**src/rtl/eig_regime_monitor.sv**
```systemverilog
// -----------------------------------------------------------------------------
// eig_regime_monitor
//
// Purpose:
//   Sits downstream of the eigen core. Every completed result (regime, kappa,
//   inv_kappa) is classified as good / bad / malformed. A watchdog FSM debounces
//   the bad/good stream into OK / WARN / ALARM. A starvation timer turns a long
//   silence into a stale event, which counts as one bad result.
//
// Handshake:
//   i_res_valid is a one-cycle, valid-only strobe. There is no ready. The result
//   is consumed in the same cycle if i_ena is high. If i_ena is low, the result is
//   dropped.
//
// Ports:
//   clk, rst_n       clock; asynchronous active-low reset
//   i_ena            global enable; low freezes every register
//   i_res_valid      result strobe
//   i_regime         one-hot regime (001 under, 010 critical, 100 over)
//   i_kappa          signed Q16.16 oscillation term
//   i_inv_kappa      signed Q16.16 reciprocal of kappa
//   i_kappa_hi       signed threshold, sampled with i_res_valid
//   i_alarm_clr      synchronous clear request
//   o_alarm/o_warn   state decode (registered)
//   o_stale          sticky starvation flag
//   o_alarm_evt      one-cycle pulse on ALARM entry
//   o_fsm_state      00 IDLE, 01 OK, 10 WARN, 11 ALARM (debug / observability)
//   o_bad_run        consecutive-bad count, saturating at 255
//   o_fault_cnt      malformed-result count, saturating at 16'hFFFF
//   o_last_regime    regime of the last accepted result
// -----------------------------------------------------------------------------
module eig_regime_monitor #(
  parameter int W       = 32,
  parameter int TRIP_N  = 4,
  parameter int CLEAR_N = 8,
  parameter int TIMEOUT = 1024
) (
  input  logic         clk,
  input  logic         rst_n,
  input  logic         i_ena,
  input  logic         i_res_valid,
  input  logic [2:0]   i_regime,
  input  logic [W-1:0] i_kappa,
  input  logic [W-1:0] i_inv_kappa,
  input  logic [W-1:0] i_kappa_hi,
  input  logic         i_alarm_clr,
  output logic         o_alarm,
  output logic         o_warn,
  output logic         o_stale,
  output logic         o_alarm_evt,
  output logic [1:0]   o_fsm_state,
  output logic [7:0]   o_bad_run,
  output logic [15:0]  o_fault_cnt,
  output logic [2:0]   o_last_regime
);

  localparam int TW = (TIMEOUT > 2) ? $clog2(TIMEOUT) : 1;
  localparam int GW = $clog2(CLEAR_N + 1);
  localparam logic [TW-1:0] TIMER_MAX = TW'(TIMEOUT - 1);
  localparam logic [GW-1:0] GOOD_LAST = GW'(CLEAR_N - 1);

  typedef enum logic [1:0] {
    S_IDLE  = 2'b00,
    S_OK    = 2'b01,
    S_WARN  = 2'b10,
    S_ALARM = 2'b11
  } state_t;

  state_t          r_state;
  logic [7:0]      r_bad_run;
  logic [GW-1:0]   r_good_run;
  logic [TW-1:0]   r_timer;
  logic            r_stale;
  logic            r_alarm;
  logic            r_warn;
  logic            r_alarm_evt;
  logic [15:0]     r_fault_cnt;
  logic [2:0]      r_last_regime;

  logic            w_onehot;
  logic            w_malformed;
  logic            w_bad_res;
  logic            w_timeout;
  logic            w_event;
  logic            w_event_bad;
  logic [7:0]      w_bad_inc;
  state_t          w_cur;
  state_t          w_nxt_state;
  logic [7:0]      w_nxt_bad;
  logic [GW-1:0]   w_nxt_good;
  logic            w_nxt_evt;
  logic [TW-1:0]   w_nxt_timer;

  // Classification of the result presented this cycle.
  always_comb begin
    w_onehot    = (i_regime == 3'b001) || (i_regime == 3'b010) || (i_regime == 3'b100);
    // An underdamped result whose reciprocal collapsed to zero while kappa did not
    // is internally inconsistent.
    w_malformed = !w_onehot ||
                  ((i_regime == 3'b001) && (i_inv_kappa == '0) && (i_kappa != '0));
    w_bad_res   = w_malformed ||
                  ((i_regime == 3'b001) && ($signed(i_kappa) > $signed(i_kappa_hi)));
  end

  // A real result in the expiry cycle takes priority, so a timeout is only
  // raised on a silent cycle.
  always_comb begin
    w_timeout   = !i_res_valid && (r_state != S_IDLE) && (r_timer == TIMER_MAX);
    w_event     = i_res_valid || w_timeout;
    w_event_bad = w_timeout || (i_res_valid && w_bad_res);
    w_bad_inc   = (r_bad_run == 8'hFF) ? 8'hFF : r_bad_run + 8'd1;

    if (i_res_valid || (r_state == S_IDLE) || w_timeout) begin
      w_nxt_timer = '0;
    end else begin
      w_nxt_timer = r_timer + TW'(1);
    end
  end

  // Debounce transitions. The first result out of IDLE is classified as though
  // the FSM were already in OK.
  always_comb begin
    w_cur       = ((r_state == S_IDLE) && i_res_valid) ? S_OK : r_state;
    w_nxt_state = r_state;
    w_nxt_bad   = r_bad_run;
    w_nxt_good  = r_good_run;
    w_nxt_evt   = 1'b0;
    if (w_event) begin
      w_nxt_state = w_cur;
      case (w_cur)
        S_OK: begin
          if (w_event_bad) begin
            w_nxt_bad = 8'd1;
            if (TRIP_N == 1) begin
              w_nxt_state = S_ALARM;
              w_nxt_evt   = 1'b1;
            end else begin
              w_nxt_state = S_WARN;
            end
          end
        end
        S_WARN: begin
          if (w_event_bad) begin
            w_nxt_bad = w_bad_inc;
            if (int'(w_bad_inc) >= TRIP_N) begin
              w_nxt_state = S_ALARM;
              w_nxt_evt   = 1'b1;
            end
          end else begin
            w_nxt_bad   = 8'd0;
            w_nxt_state = S_OK;
          end
        end
        S_ALARM: begin
          if (w_event_bad) begin
            w_nxt_good = '0;
            w_nxt_bad  = w_bad_inc;
          end else if (r_good_run == GOOD_LAST) begin
            w_nxt_state = S_OK;
            w_nxt_good  = '0;
            w_nxt_bad   = 8'd0;
          end else begin
            w_nxt_good = r_good_run + GW'(1);
          end
        end
        default: begin
        end
      endcase
    end
  end

  always_ff @(posedge clk or negedge rst_n) begin
    if (!rst_n) begin
      r_state       <= S_IDLE;
      r_bad_run     <= 8'd0;
      r_good_run    <= '0;
      r_timer       <= '0;
      r_stale       <= 1'b0;
      r_alarm       <= 1'b0;
      r_warn        <= 1'b0;
      r_alarm_evt   <= 1'b0;
      r_fault_cnt   <= 16'd0;
      r_last_regime <= 3'b000;
    end else if (i_ena) begin
      if (i_alarm_clr) begin
        // IDLE means nothing has been accepted yet, so a clear leaves it there.
        r_state     <= (r_state == S_IDLE) ? S_IDLE : S_OK;
        r_bad_run   <= 8'd0;
        r_good_run  <= '0;
        r_timer     <= '0;
        r_stale     <= 1'b0;
        r_alarm     <= 1'b0;
        r_warn      <= 1'b0;
        r_alarm_evt <= 1'b0;
      end else begin
        r_state     <= w_nxt_state;
        r_bad_run   <= w_nxt_bad;
        r_good_run  <= w_nxt_good;
        r_timer     <= w_nxt_timer;
        r_alarm     <= (w_nxt_state == S_ALARM);
        r_warn      <= (w_nxt_state == S_WARN);
        r_alarm_evt <= w_nxt_evt;
        if (w_timeout) begin
          r_stale <= 1'b1;
        end
        if (i_res_valid) begin
          r_last_regime <= i_regime;
          if (w_malformed && (r_fault_cnt != 16'hFFFF)) begin
            r_fault_cnt <= r_fault_cnt + 16'd1;
          end
        end
      end
    end
  end

  assign o_alarm       = r_alarm;
  assign o_warn        = r_warn;
  assign o_stale       = r_stale;
  assign o_alarm_evt   = r_alarm_evt;
  assign o_fsm_state   = r_state;
  assign o_bad_run     = r_bad_run;
  assign o_fault_cnt   = r_fault_cnt;
  assign o_last_regime = r_last_regime;

endmodule

```
**config.mk**
```make
export PLATFORM = asap7
export DESIGN_NAME = eig_regime_monitor
export DESIGN_NICKNAME = d
export VERILOG_FILES = /design/src/rtl/eig_regime_monitor.sv
export SDC_FILE = /design/constraint.sdc
export NUM_CORES = 1
export LEC_CHECK = 0
export BUFFER_PORTS_ARGS = -buffer_cell BUFx4_ASAP7_75t_R
export CORE_ASPECT_RATIO = 1.5
export CORE_MARGIN = 1
export CORE_UTILIZATION = 41
export CORNER = BC
export CTS_BUF_LIST = BUFx8_ASAP7_75t_R
export CTS_CLUSTER_SIZE = 8
export DETAILED_ROUTE_END_ITERATION = 16
export PLACE_DENSITY = 0.67
export SYNTH_ARGS = -nofsm -noshare
export SYNTH_HDL_FRONTEND = slang
export SYNTH_SLANG_ARGS = --single-unit
```
**constraint.sdc**
```tcl
# times in ps, capacitances in fF
create_clock -name clk -period 640 [get_ports clk]
set_input_delay 32 -clock clk [delete_from_list [all_inputs] [get_ports clk]]
set_output_delay 32 -clock clk [all_outputs]
set_load 0.5 [all_outputs]
```
Word-level counts from Yosys, hierarchy flattened
Index checks and enable logic that the tools add are counted.
W data, S select, Z words.
{"block": "totals", "ff_bits": 47, "in_bits": 104, "elab_cells": 96}
{"block": "op_classes", "add_sub_neg": 4, "order_cmp": 2, "eq_ne": 14, "mux": 34, "n_bitwise": 1, "reduce_logical": 31}
{"operator": "$mux W8", "n": 7}
{"operator": "$gt A32 B32 Y1", "n": 1}
{"operator": "$logic_not A32 Y1", "n": 1}
{"operator": "$reduce_bool A32 Y1", "n": 1}
{"operator": "$pmux W8 S3", "n": 1}
{"operator": "$mux W10", "n": 2}
{"operator": "$mux W4", "n": 5}
{"operator": "$add A16 B1 Y16 const B", "n": 1}
{"operator": "$mux W2", "n": 8}
{"operator": "$ne A16 B16 Y1 const B", "n": 1}
{"operator": "$add A10 B1 Y10 const B", "n": 1}
{"operator": "$eq A10 B10 Y1 const B", "n": 1}
{"operator": "$mux W1", "n": 10}
{"operator": "$add A8 B1 Y8 const B", "n": 1}
{"operator": "$eq A2 B2 Y1 const B", "n": 4}
{"operator": "$eq A8 B8 Y1 const B", "n": 1}
{"operator": "$ge A8 B3 Y1 const B", "n": 1}
{"operator": "$logic_and A1 B1 Y1", "n": 8}
{"operator": "$logic_or A1 B1 Y1", "n": 8}
{"operator": "$reduce_bool A2 Y1", "n": 4}
{"operator": "$pmux W2 S3", "n": 1}
{"operator": "$reduce_and A3 Y1", "n": 2}
{"operator": "$reduce_and A5 Y1", "n": 1}
{"operator": "$add A4 B1 Y4 const B", "n": 1}
{"operator": "13 further kinds", "n": 14}

Depth between registers and ports, before layout
Gate-level depths: netlist of the first run.
{"block": "logic_depth", "depth_word": 13, "depth_mapped": 10, "mapped_depth_nobuf": 9}

Least setup slack after synthesis of the first run
Ideal clock, no wire load.
{"block": "synth_timing", "path_kind": "register -> register", "startpoint": "register r_timer[0]", "endpoint": "register r_good_run[2]", "setup_time_ps": 14.8, "t_arrival_ps": 248.9, "slack_ps": 376.3, "stages_incl_launch_ff": 10, "period_less_slack_ps": 263.7, "path_cell_list": "DFFASRHQNx1 > OR3x1 > OR5x1 > NOR2x1 > OR2x2 > AND3x1 > OAI21x1 > OR4x1 > AOI211x1 > AO21x1"}
{"block": "synth_via", "elab_chain_len": 7}
{"item": "start: declaration", "line": "72", "text": "logic [TW-1:0] r_timer;"}
{"item": "start signal: assignment", "line": "199", "text": "r_timer <= w_nxt_timer;"}
{"item": "$eq A10 B10 Y1 *", "line": "108", "text": "w_timeout = !i_res_valid && (r_state != S_IDLE) && (r_timer == TIMER_MAX);"}
{"item": "$logic_and A1 B1 Y1 *", "line": "108"}
{"item": "$logic_or A1 B1 Y1", "line": "110", "text": "w_event_bad = w_timeout || (i_res_valid && w_bad_res);"}
{"item": "$mux W4", "line": "155", "text": "if (w_event_bad) begin"}
{"item": "$mux W4", "line": "130", "text": "case (w_cur)"}
{"item": "$mux W4", "line": "128", "text": "if (w_event) begin"}
{"item": "$mux W4", "line": "185", "text": "if (i_alarm_clr) begin"}
{"item": "end signal: assignment", "line": "198", "text": "r_good_run <= w_nxt_good;"}
{"item": "end: declaration", "line": "71", "text": "logic [GW-1:0] r_good_run;"}
Mark *: on every way between the ends. The rest lies on a longest branch, timed or not. The select of a mux whose other input is x is not followed.
A chain may end at the register's enable or synchronous reset.

Worst setup path after layout of the first run
{"block": "layout_timing", "startpoint": "register r_timer[0]", "endpoint": "register r_bad_run[5], in the netlist o_bad_run[5]"}
{"block": "layout_via", "elab_chain_len": 7}
{"item": "$eq A10 B10 Y1 *", "line": "108"}
{"item": "$logic_and A1 B1 Y1 *", "line": "108"}
{"item": "$logic_or A1 B1 Y1", "line": "110"}
{"item": "$mux W8 (on tied branches)", "line": "155, 143"}
{"item": "$pmux W8 S3", "line": "130"}
{"item": "$mux W8", "line": "128"}
{"item": "$mux W8", "line": "185"}
{"item": "end signal: assignment", "line": "197", "text": "r_bad_run <= w_nxt_bad;"}
{"item": "end: declaration", "line": "70", "text": "logic [7:0] r_bad_run;"}
Marked as above.

==> results of run 1 <==
## flip-flops by register name (all words and copies together) (netlist names)
name	flops
o_bad_run	8
o_last_regime	3
o_warn	1
o_stale	1
o_fault_cnt	16
o_alarm_evt	1
r_good_run	4
o_alarm	1
r_timer	10
o_fsm_state	2
## how the worst max path moves through the flow
stage	startpoint	slack, ps	cells after the start	endpoint
2_1_floorplan	r_timer[0]	376	9	r_good_run[2]
6_report	r_timer[0]	349	8	o_bad_run[5]
4_1_cts	r_timer[0]	351	8	o_bad_run[5]
5_1_grt	r_timer[0]	343	8	o_bad_run[5]
3_3_place_gp	i_kappa[27]	349	10	o_warn
3_5_place_dp	i_kappa[27]	346	10	o_warn
## cells by family after synthesis
| group | after synthesis | synth area share (%) |
|---|---|---|
| other | 1 | 0.0793 |
| XOR/XNOR | 40 | 11.8 |
| adder cells (fa/ha/maj) | 9 | 2.14 |
| AND/OR/NAND/NOR | 137 | 24.3 |
| AO/OA/AOI/OAI | 99 | 21.9 |
| buffers and inverters | 85 | 7.56 |
| flip-flops | 47 | 32.3 |
## metrics by stage
step	setup WS [ps]	power, mW	utilization, %
after global routing	343	0.345	56.3
final	349	0.333	56.3
after detailed placement	346	0.264	55.6
after CTS	351	0.335	56.3
after global placement	349	0.262	55.6
after floorplan	376	0.208	-
## layout by cell type, fill, tap and decap left out, drive strengths merged, types with 10 or more instances in the layout
| cell type | count |
|---|---|
| OAI21 | 21 |
| BUF | 141 |
| XNOR2 | 36 |
| INV | 79 |
| NAND2 | 11 |
| TIEHI | 47 |
| DFFASRHQN | 47 |
| AND2 | 26 |
| AND3 | 17 |
| OR4 | 17 |
| OA21 | 15 |
| AO21 | 23 |
| OR3 | 27 |
| AND4 | 10 |
## per-layer routing
| layer | share of wire, % | track usage [%] |
|---|---|---|
| M2 | 32 | 15.5 |
| M3 | 51 | 17.8 |
| M4 | 11 | 3.78 |
| M5 | 6.0 | 3.45 |
| M6 | 0 | 0 |
| M7 | 0 | 0 |
## final cells by class
cell class,instances,area share [%]
Clock buffer,5,1.18
Clock inverter,2,0.157
Inverter,77,4.53
Multi-Input combinational cell,285,44.6
Sequential cell,47,24.0
Tap cell,104,4.08
Tie cell,47,2.77
Timing Repair Buffer,136,18.7
## power by group through the flow
stage               registers, mW  logic (mW)  clock network, mW
floorplan                   0.119      0.0894                  0
global placement            0.121       0.141                  0
detailed placement          0.122       0.142                  0
CTS                         0.120       0.143             0.0734
global route                0.121       0.148             0.0755
finish                      0.119       0.142             0.0720
==> flow_summary.yaml, run 1 <==
outcome:
  outcome: "complete, no violations"
clock_tree:
  cts_buffers: 5
  cts_resized: 0
  clk_latency_ps: 37
  cts_root_buffer: "BUFx8"
  cts_setup_buffers: 0
  cts-hold-fix-buffers: 0
  cts_sinks: 47
  cts_tree: "built"
  clockBufferDepth: 2
  cts_htree_levels: 2
  clk_pin_slew_ps: 13
synthesis:
  yosysTopAreaCell: "DFFASRHQNx1"
  yosysMostFrequentCell: "INVx1"
  synthCells: 418
  synth_common_cells: "77 x INVx1, 47 x DFFASRHQNx1, 31 x XNOR2x2, 26 x AND2x2, 26 x OR3x1"
  synth.distinct_cells: 43
  synth_flop_cell: "DFFASRHQNx1"
  synth.top_cell.area_share_pct: 32.3
  synth_warnings: 1
  yosys_register_bits: 47
  synth_area_leaders: "DFFASRHQNx1 32%, XNOR2x2 9.0%, INVx1 6.1%, OAI21x1 4.4%, AND2x2 4.1%"
  synth-seq-area-share_pct: 32.3
  synthArstFlopShare_pct: 100
  syn_area_um2: 55.2
  syn-mean-instance-area_um2: 0.132
placement:
  portBuffers: 136
  placedInstanceArea_um2: 73.3
  post-place-cells: 696
  hpwl_um: 1090
  place_congestion: 0.545
floorplan:
  die_h_um: 16.2
  core.rowCount: 52
  fp.dieArea_um2: 186
  start_util_pct: 41.8
  ios: 137
  die_x_um: 11.5
  coreArea_um2: 132
global_routing:
  grt_max_degree: 48
  grt_overflow: 0
  grt_use_total_pct: 8.31
  grt_pass1_vias: 4426
  grt_pass1_wl_um: 2040
timing:
  fin_skew_ps: 2.03
  fin_hold_ws_ps: 2.41
  tightestPinTransition_ps: 111
  tns_ps: 0
  period_needed_ps: 291
  slew_violations: 0
  rsz0062_at_grt: "false"
  period_share_pct: 45.5
  finalSetupViolations: 0
  hold_viol: 0
  relSlewSlack_pct: 65.2
  max_freq_mhz: 3430
layout:
  syn_to_final_growth_pct: 34.6
  final_nets: 703
  fin_area_um2: 74.3
  fillers: 726
  fin_cells: 703
  final_layout_size_suffix_gt1_share_pct: 42.6
  antenna-diode-count: 0
  seq_area_um2: 17.8
  multiInputGateArea_um2: 33.2
power:
  clockPowerShare_pct: 21.6
  sw_frac_of_total_pct: 33.2
  power.switching_mw: 0.111
  p_seq_share_pct: 35.9
  p_comb_share_pct: 42.5
  total_leakage_power_nw: 42.3
  intPower_mw: 0.223
  max-vdd-ir-drop_mv: 1.55
  p_per_area_nw_per_um2: 4480
detailed_routing:
  via_count: 4368
  dr.pass1.iters: 4
  drt_iter0_drc: 59
  ant_nets: 0
  m4_length_um: 130
  post_drt_wl_per_cell_um: 1.76
  wl_um: 1240
  wl_m3_um: 637
  m2_length_um: 396
  drcViolationCount: 0
  avgViaCountPerCell: 6.21
setup_path:
  r2r-start: "r_timer[0]"
  path_buf_inv: 0
  crit_path_end_kind: "flip-flop"
  crit_family: "simple AND/OR/NAND/NOR gates"
  cp_max_fo: 12
  start_kind: "flip-flop"
  reg2reg_to: "o_bad_run[5]"
  r2r_slack_ps: 349
  crit_type: "flip-flop to flip-flop"
  critPathRequiredTime_ps: 673
  crit_arrival_ps: 324
  crit_path_top_delay_cell: "DFFASRHQNx1"
  worstRegToRegCells: 8
  cpMostUsedCell: "OR3x1"
  worstPathCellList: "OR3x1, OR5x1, NOR2x1, OR2x2, OAI21x1, AO21x1, OR3x1, OA211x2"
  slowest_delay_ps: 56
hold_path:
  hold_path.class: "input pin to async pin"
run:
  maxCapViolations: 0
Power figures use the tool's default switching activity.
==> inputs of run 2 (changes only) <==
- clock period: 640 -> 280 ps (I/O delays scaled with it)
==> flow_summary.yaml, run 2 (synthesis results as in run 1) <==
outcome:
  outcome: "complete, no violations"
hold_path:
  hold_path.class: "input pin to flip-flop"
global_routing:
  grt_pass1_wl_um: 2050
  grt_max_degree: 48
  grt_overflow: 0
  grt_use_total_pct: 8.37
  grtUsagem2_pct: 15.4
  m3_usage_pct: 18.2
  grt_pass1_vias: 4422
  grt-busiest-layer: "M3"
  use_m4_pct: 4.10
placement:
  place_congestion: 0.541
  portBuffers: 136
  hpwl_um: 1100
  post-place-cells: 706
power:
  p_per_area_nw_per_um2: 10500
  p_seq_share_pct: 33.6
  clockPowerShare_pct: 24.2
  power.switching_mw: 0.264
  p_comb_share_pct: 42.2
  intPower_mw: 0.534
  max-vdd-ir-drop_mv: 4.08
  total_leakage_power_nw: 43.7
  sw_frac_of_total_pct: 33.1
detailed_routing:
  drcViolationCount: 0
  ant_nets: 0
  drt_iter0_drc: 66
  post_drt_wl_per_cell_um: 1.74
  via_count: 4419
  dr.pass1.iters: 2
  avgViaCountPerCell: 6.16
  wl_um: 1250
timing:
  period_share_pct: 93.3
  finalSetupViolations: 0
  fin_skew_ps: 2.66
  period_needed_ps: 261
  tns_ps: 0
  tightestPinTransition_ps: 99.5
  max_freq_mhz: 3830
  rsz0062_at_grt: "false"
  relSlewSlack_pct: 68.9
  slew_violations: 0
  hold_viol: 0
setup_path:
  crit_type: "flip-flop to flip-flop"
  start_kind: "flip-flop"
  crit_arrival_ps: 285
  crit_path_end_kind: "flip-flop"
  cp_max_fo: 5
  critPathRequiredTime_ps: 304
floorplan:
  fp.dieArea_um2: 186
  coreArea_um2: 132
  start_util_pct: 41.8
  ios: 137
  die_h_um: 16.2
  core.rowCount: 52
  die_x_um: 11.5
layout:
  syn_to_final_growth_pct: 37.1
  fin_cells: 717
  layout_commonest_cell: "BUFx4"
  final_layout_size_suffix_gt1_share_pct: 44.0
  largest_reg_flops: 16
  antenna-diode-count: 0
  final_nets: 716
  final_cell_mix: "136 x BUFx4, 77 x INVx1, 47 x DFFASRHQNx1, 47 x TIEHIx1, 31 x XNOR2x2"
clock_tree:
  cts_buffers: 5
  cts_sinks: 47
  clk_pin_slew_ps: 14
  cts_root_buffer: "BUFx8"
  cts_htree_levels: 2
  cts_tree: "built"
  cts_resized: 0
  clk_latency_ps: 38
  clockBufferDepth: 2
run:
  maxCapViolations: 0
run 2: area by class of cell:
cell class | instances | area [um2]
fillers | 770 | 56.3
multi-input cells | 285 | 33.2
inverters | 77 | 3.37
tie cells | 47 | 2.06
well taps | 104 | 3.03
clock inverters | 2 | 0.190
clock buffers | 6 | 1.05
repair buffers | 149 | 15.0
flip-flops and latches | 47 | 17.8
run 2: final timing paths:
check / startpoint / to / slack (ps) / depth (start not counted)
worst max register to register: r_timer[7] / r_good_run[2] / 19 / 9
worst min-delay path: i_ena / o_alarm / 6 / 3
worst max-delay path: r_timer[7] / r_good_run[2] / 19 / 9
worst min register to register: o_alarm / o_alarm / 39 / 1
min in group asynchronous: rst_n / o_fault_cnt[3] / 11 / 3
max in group asynchronous: rst_n / r_good_run[1] / 240 / 3
run 2: per-layer routing:
| layer | vias up | routed length, um |
|---|---|---|
| M7 | - | 0 |
| M2 | 2351 | 393 |
| M3 | 233 | 653 |
| M5 | 0 | 64 |
| M6 | 0 | 0 |
| M4 | 58 | 136 |
| M1 | 1777 | - |
run 2: through the flow:
stage	setup slack [ps]	instance area, um2	power [mW]	utilization, %	hold slack [ps]
6_report	18.9	75.6	0.797	57.3	5.83
5_1_grt	10.9	75.6	0.824	57.3	6.13
4_1_cts	20.2	75.6	0.802	57.3	2.60
3_5_place_dp	13.8	74.2	0.610	56.2	31.9
3_3_place_gp	15.6	74.2	0.605	56.2	30.8
2_1_floorplan	16.3	57.2	0.475	-	-2.90
run 2: power groups by stage:
stage          Combinational, mW  Sequential [mW]  Clock, mW
6_report                   0.337            0.268      0.193
3_3_place_gp               0.334            0.272          0
3_5_place_dp               0.337            0.273          0
5_1_grt                    0.352            0.270      0.201
2_1_floorplan              0.204            0.271          0
4_1_cts                    0.338            0.268      0.196
run 2: worst max-delay path, cell delays in order (launching register included):
cell	delay, ps
DFFASRHQNx1	50
OR4x1	29
OR5x1	41
NOR2x1	13
OR2x2	21
AND3x1	23
OAI21x1	15
OR4x1	30
AOI211x1	11
AO21x1	14
run 2: repair_timing:
action	CTS	global route
endpoints found under the hold margin	49	1
setup buffers	0	0
hold buffers	2	1
==> inputs of run 3 (changes only) <==
- CELL_PAD_IN_SITES_DETAIL_PLACEMENT: not set -> 1
- CELL_PAD_IN_SITES_GLOBAL_PLACEMENT: not set -> 2
- CORE_UTILIZATION: 41 -> 34
- PLACE_DENSITY: 0.67 -> not set
- PLACE_DENSITY_LB_ADDON: not set -> 0.1
==> flow_summary.yaml, run 3 (synthesis results as in run 1) <==
setup_path:
  cp_max_fo: 12
  worstPathCellList: "OR3x1, OR5x1, NOR2x1, OR2x2, OAI21x1, AO21x1, OR3x1, OA211x2"
  path_buf_inv: 0
  crit_arrival_ps: 299
  critPathRequiredTime_ps: 313
  crit_path_top_delay_cell: "DFFASRHQNx1"
  worstRegToRegCells: 8
  r2r-start: "r_timer[1]"
  crit_type: "flip-flop to flip-flop"
  slowest_delay_ps: 49
  crit_path_end_kind: "flip-flop"
  cpMostUsedCell: "OR3x1"
  crit_family: "simple AND/OR/NAND/NOR gates"
  reg2reg_to: "o_bad_run[5]"
  start_kind: "flip-flop"
  r2r_slack_ps: 14
layout:
  fillers: 1093
  utilization_pct: 47.5
  fin_cells: 726
  final_cell_mix: "136 x BUFx4, 77 x INVx1, 47 x DFFASRHQNx1, 47 x TIEHIx1, 31 x XNOR2x2"
  multiInputGateArea_um2: 33.2
  largest_reg_flops: 16
  layout_commonest_cell: "BUFx4"
  final_layout_size_suffix_gt1_share_pct: 44.0
  antenna-diode-count: 0
  final_nets: 715
  seq_area_um2: 17.8
  syn_to_final_growth_pct: 37.4
clock_tree:
  cts_sinks: 47
  cts_htree_levels: 2
  cts_resized: 0
  cts_tree: "built"
  clk_pin_slew_ps: 14
  clockBufferDepth: 2
  clk_latency_ps: 37
  cts_buffers: 5
  cts_root_buffer: "BUFx8"
detailed_routing:
  drcViolationCount: 0
  avgViaCountPerCell: 6.18
  via_count: 4490
  ant_nets: 0
  wl_m3_um: 777
  wl_um: 1390
  m2_length_um: 412
  m4_length_um: 99
  post_drt_wl_per_cell_um: 1.91
  dr.pass1.iters: 4
  drt_iter0_drc: 40
global_routing:
  grt_use_total_pct: 7.86
  grt_max_degree: 48
  grt_overflow: 0
  grt_pass1_vias: 4818
  grt_pass1_wl_um: 2210
timing:
  rsz0062_at_grt: "false"
  tns_ps: 0
  period_share_pct: 94.9
  relSlewSlack_pct: 66.3
  period_needed_ps: 266
  fin_skew_ps: 1.92
  tightestPinTransition_ps: 108
  fin_hold_ws_ps: -4.93
  finalSetupViolations: 0
  hold_viol: 3
  max_freq_mhz: 3760
  slew_violations: 0
floorplan:
  core.rowCount: 57
  die_x_um: 12.4
  die_h_um: 17.6
  coreArea_um2: 160
  fp.dieArea_um2: 218
  ios: 137
  start_util_pct: 34.6
placement:
  post-place-cells: 716
  hpwl_um: 1210
  portBuffers: 136
  place_congestion: 0.528
hold_path:
  hold_path.class: "input pin to async pin"
power:
  p_per_area_nw_per_um2: 10500
  total_leakage_power_nw: 43.6
  power.total_mw: 0.794
  max-vdd-ir-drop_mv: 4.96
outcome:
  violations: "negative hold slack"
  outcome: "finished with violations"
run:
  maxCapViolations: 0
[run 3: cell count changes in the layout (fill, tap and decap cells not counted), sizes merged]
cell,previous run,this run
BUF,155,154
[run 3: routing by layer]
| layer | up-vias | track usage [%] | share of wire, % |
|---|---|---|---|
| M7 | - | 0 | 0 |
| M2 | 2414 | 13.1 | 30 |
| M5 | 0 | 3.61 | 6.9 |
| M4 | 84 | 2.60 | 7.1 |
| M3 | 218 | 18.5 | 56 |
| M6 | 0 | 0 | 0 |
| M1 | 1774 | - | - |
[run 3: area by class of cell]
cell class              count  share of cell area [%]
repair buffers            148                    19.7
flip-flops and latches     47                    23.5
inverters                  77                    4.44
clock buffers               6                    1.38
clock inverters             2                   0.173
tie cells                  47                    2.71
well taps                 114                    4.39
multi-input cells         285                    43.7
[run 3: worst max-delay path by stage]
| stage | startpoint | to | cells after the start |
|---|---|---|---|
| after floorplan | r_timer[0] | r_good_run[2] | 9 |
| after global placement | i_kappa[27] | o_bad_run[5] | 10 |
| after detailed placement | i_kappa[27] | o_bad_run[5] | 10 |
| after CTS | r_timer[1] | o_bad_run[5] | 8 |
| after global routing | r_timer[1] | o_bad_run[5] | 8 |
| final | r_timer[1] | o_bad_run[5] | 8 |
[run 3: worst register-to-register path, stage delays in order, from the launching register on]
cell,delay (ps)
DFFASRHQNx1,49
OR3x1,29
OR5x1,42
NOR2x1,13
OR2x2,20
OAI21x1,11
AO21x1,40
OR3x1,30
OA211x2,26
[run 3: what timing repair did]
action                     CTS  global route
hold buffers                 2             0
setup endpoints to repair    0             0
setup buffers                0             0
hold endpoints to repair    49             0
[run 3: through the flow]
stage	hold WS (ps)	worst slack (ps)	area, um2
2_1_floorplan	-2.90	16.3	57.2
3_3_place_gp	32.4	7.26	74.5
3_5_place_dp	31.7	4.74	74.5
4_1_cts	1.78	16.0	75.8
5_1_grt	1.16	5.12	75.8
6_report	-4.93	14.2	75.8
[run 3: where the power goes]
group | internal (mW) | total, mW | switching (mW)
clock network | 0.100 | 0.187 | 0.0871
registers | 0.234 | 0.269 | 0.0353
logic | 0.197 | 0.337 | 0.140
